`src/rtl/seq_tracker_pkg.sv`:
```
// Shared definitions for the JK sequence-counter receive tracker: sequence table and FSM states.
package seq_tracker_pkg;

    localparam int SEQ_LEN = 8;

    // Counter code for each sequence index; index i lives at bits [i*4 +: 4].
    localparam logic [SEQ_LEN*4-1:0] SEQ_CODE_TBL = {
        4'd6, 4'd3, 4'd1, 4'd2, 4'd9, 4'd12, 4'd4, 4'd10
    };

    typedef enum logic [1:0] {
        ST_SEARCH = 2'd0,
        ST_ACQ    = 2'd1,
        ST_LOCKED = 2'd2
    } state_t;

    function automatic logic [2:0] next_idx(input logic [2:0] idx);
        return idx + 3'd1;
    endfunction

endpackage

```
`src/rtl/seq_code_map.sv`:
```
// Combinational map from a 4-bit counter code to its sequence index and a legal flag.
// Zero latency, no flow control; unlisted codes give o_legal=0 and o_idx=0.
module seq_code_map
    import seq_tracker_pkg::*;
(
    input  logic [3:0] i_code,
    output logic [2:0] o_idx,
    output logic       o_legal
);

    always_comb begin
        o_idx   = 3'd0;
        o_legal = 1'b0;
        for (int i = 0; i < SEQ_LEN; i++) begin
            if (i_code == SEQ_CODE_TBL[i*4 +: 4]) begin
                o_idx   = 3'(i);
                o_legal = 1'b1;
            end
        end
    end

endmodule

```
`src/rtl/seq_tracker.sv`:
```
// Sequence tracker: decodes sampled counter codes, runs SEARCH/ACQ/LOCKED, flags ERR/ILLEGAL.
// Outputs registered, 1 cycle after the sampling edge; no backpressure, V=0 cycles are ignored. Option: SEQ_TRACKER_ERRCNT_EN.
module seq_tracker
    import seq_tracker_pkg::*;
#(
    parameter int LOCK_N   = 3,
    parameter int UNLOCK_N = 2,
    parameter int CNT_W    = 8
) (
    input  logic       C,
    input  logic       R,
    input  logic       V,
    input  logic [3:0] D,
    output logic [2:0] IDX,
    output logic       IDX_V,
    output logic       ILLEGAL,
    output logic       ERR,
    output logic       LOCK
`ifdef SEQ_TRACKER_ERRCNT_EN
    ,
    output logic [CNT_W-1:0] ERRCNT
`endif
);

    localparam logic [2:0] LOCK_N3   = 3'(LOCK_N);
    localparam logic [2:0] UNLOCK_N3 = 3'(UNLOCK_N);

    if (LOCK_N < 1 || LOCK_N > 7 || UNLOCK_N < 1 || UNLOCK_N > 7 || CNT_W < 1) begin : g_param_err
        $error("seq_tracker: parameter out of range");
    end

    state_t     r_state;
    logic [2:0] r_ref;
    logic [2:0] r_match;
    logic [2:0] r_miss;
    logic [2:0] r_idx;
    logic       r_idx_v;
    logic       r_illegal;
    logic       r_err;

    state_t     w_state_nxt;
    logic [2:0] w_ref_nxt;
    logic [2:0] w_match_nxt;
    logic [2:0] w_miss_nxt;
    logic       w_err_nxt;
    logic [2:0] w_idx;
    logic       w_legal;
    logic [2:0] w_exp;

    seq_code_map u_map (
        .i_code  (D),
        .o_idx   (w_idx),
        .o_legal (w_legal)
    );

    assign w_exp = next_idx(r_ref);

    always_comb begin
        w_state_nxt = r_state;
        w_ref_nxt   = r_ref;
        w_match_nxt = r_match;
        w_miss_nxt  = r_miss;
        w_err_nxt   = 1'b0;
        if (V) begin
            case (r_state)
                ST_SEARCH: begin
                    if (w_legal) begin
                        w_ref_nxt   = w_idx;
                        w_match_nxt = 3'd0;
                        w_state_nxt = ST_ACQ;
                    end
                end
                ST_ACQ: begin
                    if (!w_legal) begin
                        w_state_nxt = ST_SEARCH;
                    end else if (w_idx == w_exp) begin
                        w_ref_nxt   = w_idx;
                        w_match_nxt = r_match + 3'd1;
                        if (w_match_nxt == LOCK_N3) begin
                            w_state_nxt = ST_LOCKED;
                            w_miss_nxt  = 3'd0;
                        end
                    end else begin
                        w_ref_nxt   = w_idx;
                        w_match_nxt = 3'd0;
                    end
                end
                ST_LOCKED: begin
                    if (w_legal && (w_idx == w_exp)) begin
                        w_ref_nxt  = w_idx;
                        w_miss_nxt = 3'd0;
                    end else begin
                        // Flywheel: keep counting the expected sequence through the bad sample.
                        w_err_nxt  = 1'b1;
                        w_ref_nxt  = w_exp;
                        w_miss_nxt = r_miss + 3'd1;
                        if (w_miss_nxt == UNLOCK_N3) begin
                            w_state_nxt = ST_SEARCH;
                        end
                    end
                end
                default: w_state_nxt = ST_SEARCH;
            endcase
        end
    end

    always_ff @(posedge C) begin
        if (R) begin
            r_state   <= ST_SEARCH;
            r_ref     <= 3'd0;
            r_match   <= 3'd0;
            r_miss    <= 3'd0;
            r_idx     <= 3'd0;
            r_idx_v   <= 1'b0;
            r_illegal <= 1'b0;
            r_err     <= 1'b0;
        end else begin
            r_state   <= w_state_nxt;
            r_ref     <= w_ref_nxt;
            r_match   <= w_match_nxt;
            r_miss    <= w_miss_nxt;
            r_idx_v   <= V && w_legal;
            r_illegal <= V && !w_legal;
            r_err     <= w_err_nxt;
            if (V && w_legal) begin
                r_idx <= w_idx;
            end
        end
    end

    assign IDX     = r_idx;
    assign IDX_V   = r_idx_v;
    assign ILLEGAL = r_illegal;
    assign ERR     = r_err;
    assign LOCK    = (r_state == ST_LOCKED);

`ifdef SEQ_TRACKER_ERRCNT_EN
    logic [CNT_W-1:0] r_errcnt;

    always_ff @(posedge C) begin
        if (R) begin
            r_errcnt <= '0;
        end else if (w_err_nxt && (r_errcnt != {CNT_W{1'b1}})) begin
            r_errcnt <= r_errcnt + 1'b1;
        end
    end

    assign ERRCNT = r_errcnt;
`endif

endmodule

```
`config.mk`:
```
export PLATFORM = ihp-sg13g2
export DESIGN_NAME = seq_tracker
export DESIGN_NICKNAME = d
export VERILOG_FILES = /design/src/rtl/seq_tracker_pkg.sv /design/src/rtl/seq_code_map.sv /design/src/rtl/seq_tracker.sv
export SDC_FILE = /design/constraint.sdc
export NUM_CORES = 1
export LEC_CHECK = 0
export BUFFER_PORTS_ARGS = -buffer_cell sg13g2_buf_4
export CAP_MARGIN = 10
export CORE_UTILIZATION = 45
export DETAILED_ROUTE_END_ITERATION = 6
export PLACE_DENSITY = 0.73
export SLEW_MARGIN = 10
export SYNTH_ARGS = -nofsm -noshare
export SYNTH_HDL_FRONTEND = slang
export SYNTH_HIERARCHICAL = 1
export SYNTH_SLANG_ARGS = --single-unit
```
`constraint.sdc`:
```
create_clock -name C -period 1.2 [get_ports C]
set_clock_uncertainty 0.1 [all_clocks]
set_input_delay 0.06 -clock C [delete_from_list [all_inputs] [get_ports C]]
set_output_delay 0.06 -clock C [all_outputs]
set_load 0.02 [all_outputs]
```
==> key figures, run 1 <==
Logic synthesis
  – Yosys warns: 4
  – Sequential share of the synthesized area: 42.5%
  – Area leader, netlist: dfrbpq_1
  – Netlist cell types: 28
  – Syn Inst Count: 136
  – Synth Cell Area: 1960 um2
  – Flop and latch count out of synthesis: 17
  – Top cell type's share of synthesized area: 42.5%
  – Syn_area_per_cell: 14.4 um2
  – Top cells by area, synth: dfrbpq_1 (43%), a21oi_1 (7.4%), nand2_1 (4.8%), o21ai_1 (4.2%), nor2b_1 (3.7%)

Die
  – Core Box Area: 4190 um2
  – Starting Density: 46.7%
  – Die W: 101 um
  – Tap cell count: 0
  – Die ar.: 10200 um2
  – Die Y-Extent: 101 um
  – Top-Level Pins: 14
  – FP Rows: 17

Placement
  – Final GP Congestion: 0.506
  – Port bufs: 13
  – Pre-CTS setup slack: -207 ps
  – DP Cell Count: 187
  – Placed cell area: 2420 um2
  – Dpl hpwl: 2.79 mm

Setup path
  – Cell Chain, Critical Path: buf_4, nor2b_1, mux2_1, nor2b_1, a221oi_1, buf_2, nor3_2, nor3_2, or3_1
  – Crit-path slowest cell: nor3_2
  – Crit path kind: primary input to flip-flop
  – CP required: 1170 ps
  – CP endpoint kind: flip-flop
  – Worst-path fanout max: 8
  – WP buf/inv: 2
  – Max incr delay on CP: 210 ps
  – Critical Path AT: 1160 ps
  – Startpoint types: primary input
  – Crit path max-delay family: simple AND/OR/NAND/NOR gates

Final layout
  – Post-Layout Cell Count: 201
  – # diodes: 0
  – Commonest non-fill, non-tap cell in the layout: buf_1
  – Final instance area: 2620 um2
  – P&R area growth vs syn: 33.8%
  – Final net count: 207
  – Most frequent cells in the layout: buf_1 (26), tiehi (17), dfrbpq_1 (14), a21oi_1 (14)
  – Post-layout util: 62.5%
  – Layout cell share with drive strength beyond 1: 20.4%
  – # fillers: 240

Timing
  – Hold Vio Cnt, Final: 0
  – Max-fanout violation count: 0
  – Final min period: 1180 ps
  – Setup TNS: 0 ps
  – Fmax: 845 MHz
  – Final period util: 98.6%
  – Worst hold slack: 98.1 ps
  – # setup viols final: 0
  – Worst-Margin Slew: 273 ps
  – Fin worst setup slack: 16.4 ps
  – RSZ-0062 raised after global routing: yes
  – Slew HR: 89.1%
  – Max Slew Vio Count: 0

Pwr
  – Total Power: 1.23 mW
  – VDD IR max: 3.10 mV
  – Switching Share: 20.7%
  – Psw: 254 uW
  – Power share of the clock group: 17.6%
  – Leakage: 108 nW
  – Comb power frac: 17.0%
  – Int Pwr: 974 uW
  – Pwr dens: 468 nW/um2
  – Sequential power share: 65.4%

Global route
  – Grt total ovfl: 0
  – Initial antenna violation count: 0
  – Metal4 Use GR: 0%
  – Metal2 Use GR: 13.9%
  – GRT Util Overall: 5.22%
  – First-pass GRT wire length: 6.02 mm
  – Busiest grt layer: Metal2
  – Pin count of the biggest net entering global routing: 9
  – GR Util Metal3: 7.81%
  – Number of global-route vias before repair: 1093

Clock network
  – Clock Tree Root: buf_2
  – Clock-pin transition on the worst setup and hold timing paths: 60 ps
  – H-tree depth: 2
  – Worst-Skew Late Latency: 190 ps
  – Longest Clk Path Bufs: 2
  – Clk sinks: 17
  – CTS tree: done
  – Total CTS buffers: 5

Routing
  – 1st-iter DRT viols: 70
  – Via density: 5.59
  – 1st-pass router iterations: 4
  – Vias: 1123
  – Post-route ant nets: 0
  – WL per Instance: 18.3 um
  – Residual DRC count: 0
  – DRT Wirelength: 3.68 mm

Run
  – Max cap viols: 0

Worst hold path
  – Worst Hold Class: primary input to flip-flop

Status
  – Status: complete, no violations
state kept, by name, summed over array words and instances, names as in the netlist:
register	flops
r_miss	3
IDX_V	1
ILLEGAL	1
r_ref	3
IDX	3
ERR	1
r_state	2
r_match	3
kinds of logic (layout without fill, tap and decap cells):
| kind of cell | after synthesis | in the layout | synth area share (%) |
|---|---|---|---|
| AO/OA/AOI/OAI | 34 | 34 | 17.6 |
| XOR/XNOR | 4 | 4 | 2.96 |
| buffers and inverters | 15 | 64 | 5.65 |
| flip-flops | 17 | 17 | 42.5 |
| multiplexers | 2 | 2 | 1.94 |
| other | 1 | 17 | 0.370 |
| AND/OR/NAND/NOR | 63 | 63 | 29.0 |
layout make-up:
cell class	count	area [um2]	share of cell area (%)
clock buffers	5	45.4	1.73
clock inverters	3	16.3	0.623
inverters	10	54.4	2.08
multi-input cells	103	1090	41.5
flip-flops and latches	17	838	32.0
tie cells	17	123	4.71
repair buffers	46	455	17.4
worst paths after layout:
kind | startpoint | endpoint | slack, ps | depth (start not counted)
min reg2reg | IDX[0]$_SDFFE_PP0P_ | IDX[0]$_SDFFE_PP0P_ | 210 | 2
max | D[0] | r_miss[2]$_SDFFE_PP0P_ | 20 | 9
max reg2reg | r_ref[1]$_SDFFE_PP0P_ | r_miss[2]$_SDFFE_PP0P_ | 20 | 6
min | D[3] | IDX[2]$_SDFFE_PP0P_ | 100 | 5
worst register-to-register path, delay by kind of cell, from the launching register on:
family / cells / stage delay [ps]
flip-flops: 1 / 220
XOR/XNOR: 1 / 90
AO/OA/AOI/OAI: 1 / 90
AND/OR/NAND/NOR: 3 / 430
buffers and inverters: 1 / 140
layer usage:
metal   wire length [um]  share of wire (%)
Metal5                 0                  0
Metal4               164                4.5
Metal3              1440                 39
Metal2              2080                 57
power groups by stage:
| stage | Sequential [mW] | Combinational (mW) | Clock, mW |
|---|---|---|---|
| 6_report | 0.803 | 0.208 | 0.216 |
| 5_1_grt | 0.803 | 0.232 | 0.255 |
| 4_1_cts | 0.801 | 0.192 | 0.227 |
| 3_5_place_dp | 0.813 | 0.184 | 0 |
| 3_3_place_gp | 0.813 | 0.177 | 0 |
| 2_1_floorplan | 0.813 | 0.112 | 0 |
Yosys cell counts:
cell type	number
buf_2	2
a21oi_1	16
dfrbpq_1	17
nor2_1	9
a22oi_1	2
xor2_1	1
xnor2_1	3
or3_1	1
nor4_1	3
and4_1	1
o21ai_1	9
mux2_1	1
nor2b_1	8
nand4_1	2
inv_1	10
buf_1	2
nand2b_1	5
nor3_1	8
tiehi	1
and3_1	1
nor3_2	2
a221oi_1	4
mux2_2	1
buf_8	1
a21o_1	3
and2_1	4
nand3_1	6
nand2_1	13
what timing repair did:
item	4_1_cts	5_1_grt
hold buffers	2	0
gates resized for setup	0	14
setup endpoints to repair	5	11
endpoints found under the hold margin	4	0
pin swaps	1	10
setup buffers	1	4
Power figures use the tool's default switching activity.
==> inputs of run 2 (changes only) <==
--- a/config.mk
+++ b/config.mk
@@ -11,3 +11,2 @@
 export DETAILED_ROUTE_END_ITERATION = 6
-export PLACE_DENSITY = 0.73
 export SLEW_MARGIN = 10
==> constraint.sdc (replaced) <==
create_clock -name C -period 1.3 [get_ports C]
set_clock_uncertainty 0.1 [all_clocks]
set_input_delay 0.13 -clock C [delete_from_list [all_inputs] [get_ports C]]
set_output_delay 0.13 -clock C [all_outputs]
set_load 0.02 [all_outputs]
==> run 2 against run 1 <==
Utilization fell by 1.9 points. Register-to-register slack improved by 50 ps. Sequential power fell by 7.8%. Sequential share of layout area rose by 0.91 points. Wire length fell by 0.79%. Non-clock buffer count fell by 3. Global-route usage rose by 0.10 points. Count of clock-buffer cells in the layout did not move. Cell count fell by 1.5%. First-iteration DRC count rose by 44%. Via count fell by 0.80%. Critical path type unchanged. Critical endpoint is now r_match[0]$_SDFFE_PP0P_.
==> key figures, run 2 (synthesized netlist as in run 1, its figures left out) <==
Routing
  – Residual DRC count: 0
  – 1st-iter DRT viols: 101
  – Via density: 5.63
  – Vias: 1114
  – 1st-pass router iterations: 4
  – Post-route ant nets: 0
  – DRT Wirelength: 3.65 mm
  – WL per Instance: 18.4 um

Setup path
  – Crit-path slowest cell: mux2_1
  – Startpoint types: primary input
  – Critical Path AT: 1200 ps
  – Crit path max-delay family: simple AND/OR/NAND/NOR gates
  – WP buf/inv: 4
  – CP required: 1270 ps
  – Max incr delay on CP: 120 ps
  – Crit path kind: primary input to flip-flop
  – CP endpoint kind: flip-flop
  – Worst-path fanout max: 8
  – Cell Chain, Critical Path: buf_4, nor2b_1, mux2_1, nor2b_1, a221oi_1, buf_2, buf_1, buf_1, nor3_2, nand3_1, a21oi_1

Clock network
  – Clock Tree Root: buf_2
  – Total CTS buffers: 5
  – Longest Clk Path Bufs: 2
  – CTS tree: done
  – Clock-pin transition on the worst setup and hold timing paths: 60 ps
  – Clk sinks: 17
  – Worst-Skew Late Latency: 190 ps
  – H-tree depth: 2

Timing
  – Final period util: 94.9%
  – Max-fanout violation count: 0
  – Slew HR: 91.8%
  – Fin worst setup slack: 66.8 ps
  – Fmax: 811 MHz
  – Worst hold slack: 38.0 ps
  – Hold Vio Cnt, Final: 0
  – RSZ-0062 raised after global routing: yes
  – Setup TNS: 0 ps
  – Max Slew Vio Count: 0
  – Worst-Margin Slew: 205 ps
  – # setup viols final: 0
  – Final min period: 1230 ps

Final layout
  – P&R area growth vs syn: 29.8%
  – Post-Layout Cell Count: 198
  – Commonest non-fill, non-tap cell in the layout: buf_1
  – Layout cell share with drive strength beyond 1: 16.2%
  – Final net count: 204
  – Most frequent cells in the layout: buf_1 (27), tiehi (17), dfrbpq_1 (15)
  – Final instance area: 2540 um2
  – Post-layout util: 60.6%
  – # diodes: 0
  – # fillers: 258

Die
  – Die W: 101 um
  – Tap cell count: 0
  – Core Box Area: 4190 um2
  – Die Y-Extent: 101 um
  – Top-Level Pins: 14
  – FP Rows: 17
  – Die ar.: 10200 um2
  – Starting Density: 46.7%

Status
  – Status: complete, no violations

Placement
  – Final GP Congestion: 0.493
  – DP Cell Count: 184
  – Pre-CTS setup slack: -204 ps
  – Placed cell area: 2390 um2
  – Port bufs: 13
  – Dpl hpwl: 2.77 mm

Run
  – Max cap viols: 0

Global route
  – Grt total ovfl: 0
  – Initial antenna violation count: 0
  – First-pass GRT wire length: 6.21 mm
  – GRT Util Overall: 5.32%
  – Number of global-route vias before repair: 1120
  – Pin count of the biggest net entering global routing: 9

Pwr
  – Pwr dens: 446 nW/um2
  – VDD IR max: 2.75 mV
  – Leakage: 109 nW
  – Total Power: 1.13 mW

Worst hold path
  – Worst Hold Class: primary input to flip-flop
-- run 2: changes by cell type in the layout (fill, tap and decap cells not counted), sizes merged --
| cell | change |
|---|---|
| dlygate4sd3 | -1 |
| buf | -2 |
-- run 2: path summary, 6_finish.rpt --
check                                                to  slack [ps]                     from  cells past startpoint
worst max-delay path            r_match[0]$_SDFFE_PP0P_          70                     D[0]                     11
worst min-delay path                IDX[0]$_SDFFE_PP0P_          40                        V                      3
worst max register to register  r_match[0]$_SDFFE_PP0P_          70    r_ref[2]$_SDFFE_PP0P_                      8
worst min register to register  r_match[2]$_SDFFE_PP0P_         210  r_match[2]$_SDFFE_PP0P_                      2
-- run 2: cell type report --
cell class	instances	area (um2)	area share (%)
clock buffers	5	45.4	1.78
clock inverters	3	16.3	0.642
inverters	10	54.4	2.14
multi-input cells	103	1050	41.2
flip-flops and latches	17	836	32.9
tie cells	17	123	4.85
repair buffers	43	419	16.5
-- run 2: per-layer routing --
| metal | vias to the layer above | wire length, um | global-route usage (%) |
|---|---|---|---|
| Metal2 | 490 | 1990 | 13.8 |
| Metal4 | 0 | 115 | 0.236 |
| Metal3 | 28 | 1550 | 8.02 |
| Metal5 | - | 0 | 0 |
| Metal1 | 596 | - | - |
-- run 2: power breakdown --
part	internal, mW	switching (mW)
Clock	0.0833	0.125
Combinational	0.0820	0.104
Sequential	0.729	0.0114
Total	0.894	0.240
-- run 2: timing repair --
item	4_1_cts	5_1_grt
hold buffers	1	0
resized for setup	1	7
hold endpoints to repair	1	0
setup buffers	1	4
endpoints found under the setup margin	3	11
pin swaps	1	3
-- run 2: worst reg2reg max path, stage by stage (launching register included) --
cell and delay [ps]:
dfrbpq_1 250, xor2_1 130, a221oi_1 50, buf_2 120, buf_1 80, buf_1 70, nor3_2 130, nand3_1 100
a21oi_1 80
==> inputs of run 3 (changes only) <==
- BUFFER_PORTS_ARGS: -buffer_cell sg13g2_buf_4 -> -buffer_cell sg13g2_buf_2
==> run 3 against run 2 <==
Combinational power grew 5%. First-iteration DRC count shrank 51%. Non-clock buffer count grew 7. Hold slack gained 17 ps. Critical path depth is the same. Fmax shrank 4.6%. Power grew 1.1%. Global-route usage grew 0.10 points. Sequential share of layout area shrank 0.60 points. Clock power grew 2%. Largest cell class unchanged.
==> key figures, run 3 (synthesized netlist as in run 1, its figures left out) <==
Status
  – Status: complete, no violations

Die
  – Tap cell count: 0
  – FP Rows: 17
  – Die W: 101 um
  – Die ar.: 10200 um2
  – Die Y-Extent: 101 um
  – Top-Level Pins: 14
  – Starting Density: 46.7%
  – Core Box Area: 4190 um2

Routing
  – Post-route ant nets: 0
  – Via density: 5.65
  – 1st-iter DRT viols: 49
  – WL per Instance: 19.7 um
  – Vias: 1158
  – Residual DRC count: 0
  – DRT Wirelength: 4.04 mm
  – 1st-pass router iterations: 4

Final layout
  – # fillers: 233
  – # diodes: 0
  – Area of the multi-input gates: 1110 um2
  – Sequential cell area: 835 um2
  – Final net count: 211
  – Most frequent cells in the layout: buf_1 (29), buf_2 (26), tiehi (17), dfrbpq_1 (16)
  – Commonest non-fill, non-tap cell in the layout: buf_1
  – Layout cell share with drive strength beyond 1: 22.0%
  – Post-layout util: 61.6%
  – P&R area growth vs syn: 31.9%

Timing
  – Worst-Margin Slew: 199 ps
  – Max Slew Vio Count: 0
  – Final period util: 99.4%
  – Final min period: 1290 ps
  – Hold Vio Cnt, Final: 0
  – Fmax: 774 MHz
  – Slew HR: 92.1%
  – Worst hold slack: 55.3 ps
  – # setup viols final: 0
  – Max-fanout violation count: 0
  – Setup TNS: 0 ps

Clock network
  – Total CTS buffers: 5
  – CTS tree: done
  – Longest Clk Path Bufs: 2
  – Hold Buf Count CTS: 0
  – Clock Tree Root: buf_2
  – Worst-Skew Late Latency: 200 ps
  – Clock-pin transition on the worst setup and hold timing paths: 60 ps
  – H-tree depth: 2
  – Clk sinks: 17

Global route
  – GRT Util Overall: 5.42%
  – Pin count of the biggest net entering global routing: 9
  – First-pass GRT wire length: 6.23 mm
  – Initial antenna violation count: 0
  – Grt total ovfl: 0
  – Number of global-route vias before repair: 1095

Pwr
  – VDD IR max: 7.58 mV
  – Leakage: 109 nW
  – Total Power: 1.15 mW
  – Pwr dens: 443 nW/um2

Setup path
  – Critical Path Most Common Cell: buf_2
  – Cell Chain, Critical Path: buf_2, nor2b_1, mux2_1, buf_2, nor2_1, a21oi_2, buf_2, nor3_2, buf_2, nor3_2, or3_1
  – CP endpoint kind: flip-flop
  – Crit path kind: primary input to flip-flop
  – CP required: 1280 ps
  – Critical Path AT: 1270 ps
  – Max incr delay on CP: 140 ps
  – Startpoint types: primary input
  – Crit-path slowest cell: mux2_1
  – Worst-path fanout max: 7

Run
  – Max cap viols: 0

Placement
  – Port bufs: 13
  – Dpl hpwl: 2.87 mm
  – Final GP Congestion: 0.483

Worst hold path
  – Worst Hold Class: primary input to flip-flop
## run 3: cell types whose count changed in the layout (fill, tap and decap cells not counted), sizes merged
cell         before  now
buf              47   55
dlygate4sd3       1    0
## run 3: final cells by class
type | instances | area share [%]
multi-input combinational | 103 | 42.9
sequential | 17 | 32.3
timing repair buffer | 50 | 15.5
tie | 17 | 4.77
inverter | 10 | 2.11
clock buffer | 5 | 1.75
clock inverter | 3 | 0.632
## run 3: worst paths after layout
check,to,start,cells past startpoint,slack [ps]
max,r_miss[2]$_SDFFE_PP0P_,D[0],11,8
min,IDX[0]$_SDFFE_PP0P_,V,3,60
max reg2reg,r_match[0]$_SDFFE_PP0P_,r_ref[2]$_SDFFE_PP0P_,7,90
min reg2reg,IDX[0]$_SDFFE_PP0P_,IDX[0]$_SDFFE_PP0P_,2,210
## run 3: per-layer routing
metal / share of wire (%) / global-route usage, % / wire length (um) / up-vias
Metal1: - / - / - / 605
Metal2: 57 / 14.7 / 2310 / 517
Metal3: 38 / 7.60 / 1540 / 36
Metal4: 4.9 / 0.378 / 197 / 0
Metal5: 0 / 0 / 0 / -
## run 3: power breakdown
part / total (mW) / internal (mW) / switching, mW
Clock: 0.213 / 0.0834 / 0.129
Combinational: 0.195 / 0.0824 / 0.112
Sequential: 0.739 / 0.728 / 0.0114
Total: 1.15 / 0.894 / 0.253
## run 3: through the flow
step | area (um2) | instances | setup WS, ps
3_5_place_dp | 2360 | 189 | -184
5_1_grt | 2590 | 205 | -43.6
3_3_place_gp | 2360 | 189 | -126
4_1_cts | 2420 | 197 | 2.66
2_1_floorplan | 2080 | 152 | 13.0
6_report | 2590 | 205 | 7.59
## run 3: worst max-delay path, delay by kind of cell
family                 cells  cell delay, ps
and+or+nand+nor            5             490
muxes                      1             140
buffers and inverters      4             430
AOI/OAI and AO/OA          1              90
## run 3: timing repair
item | in CTS | in global routing
setup endpoints to repair | 0 | 12
hold endpoints to repair | 0 | 0
setup buffers | 0 | 9
gates resized for setup | 0 | 17
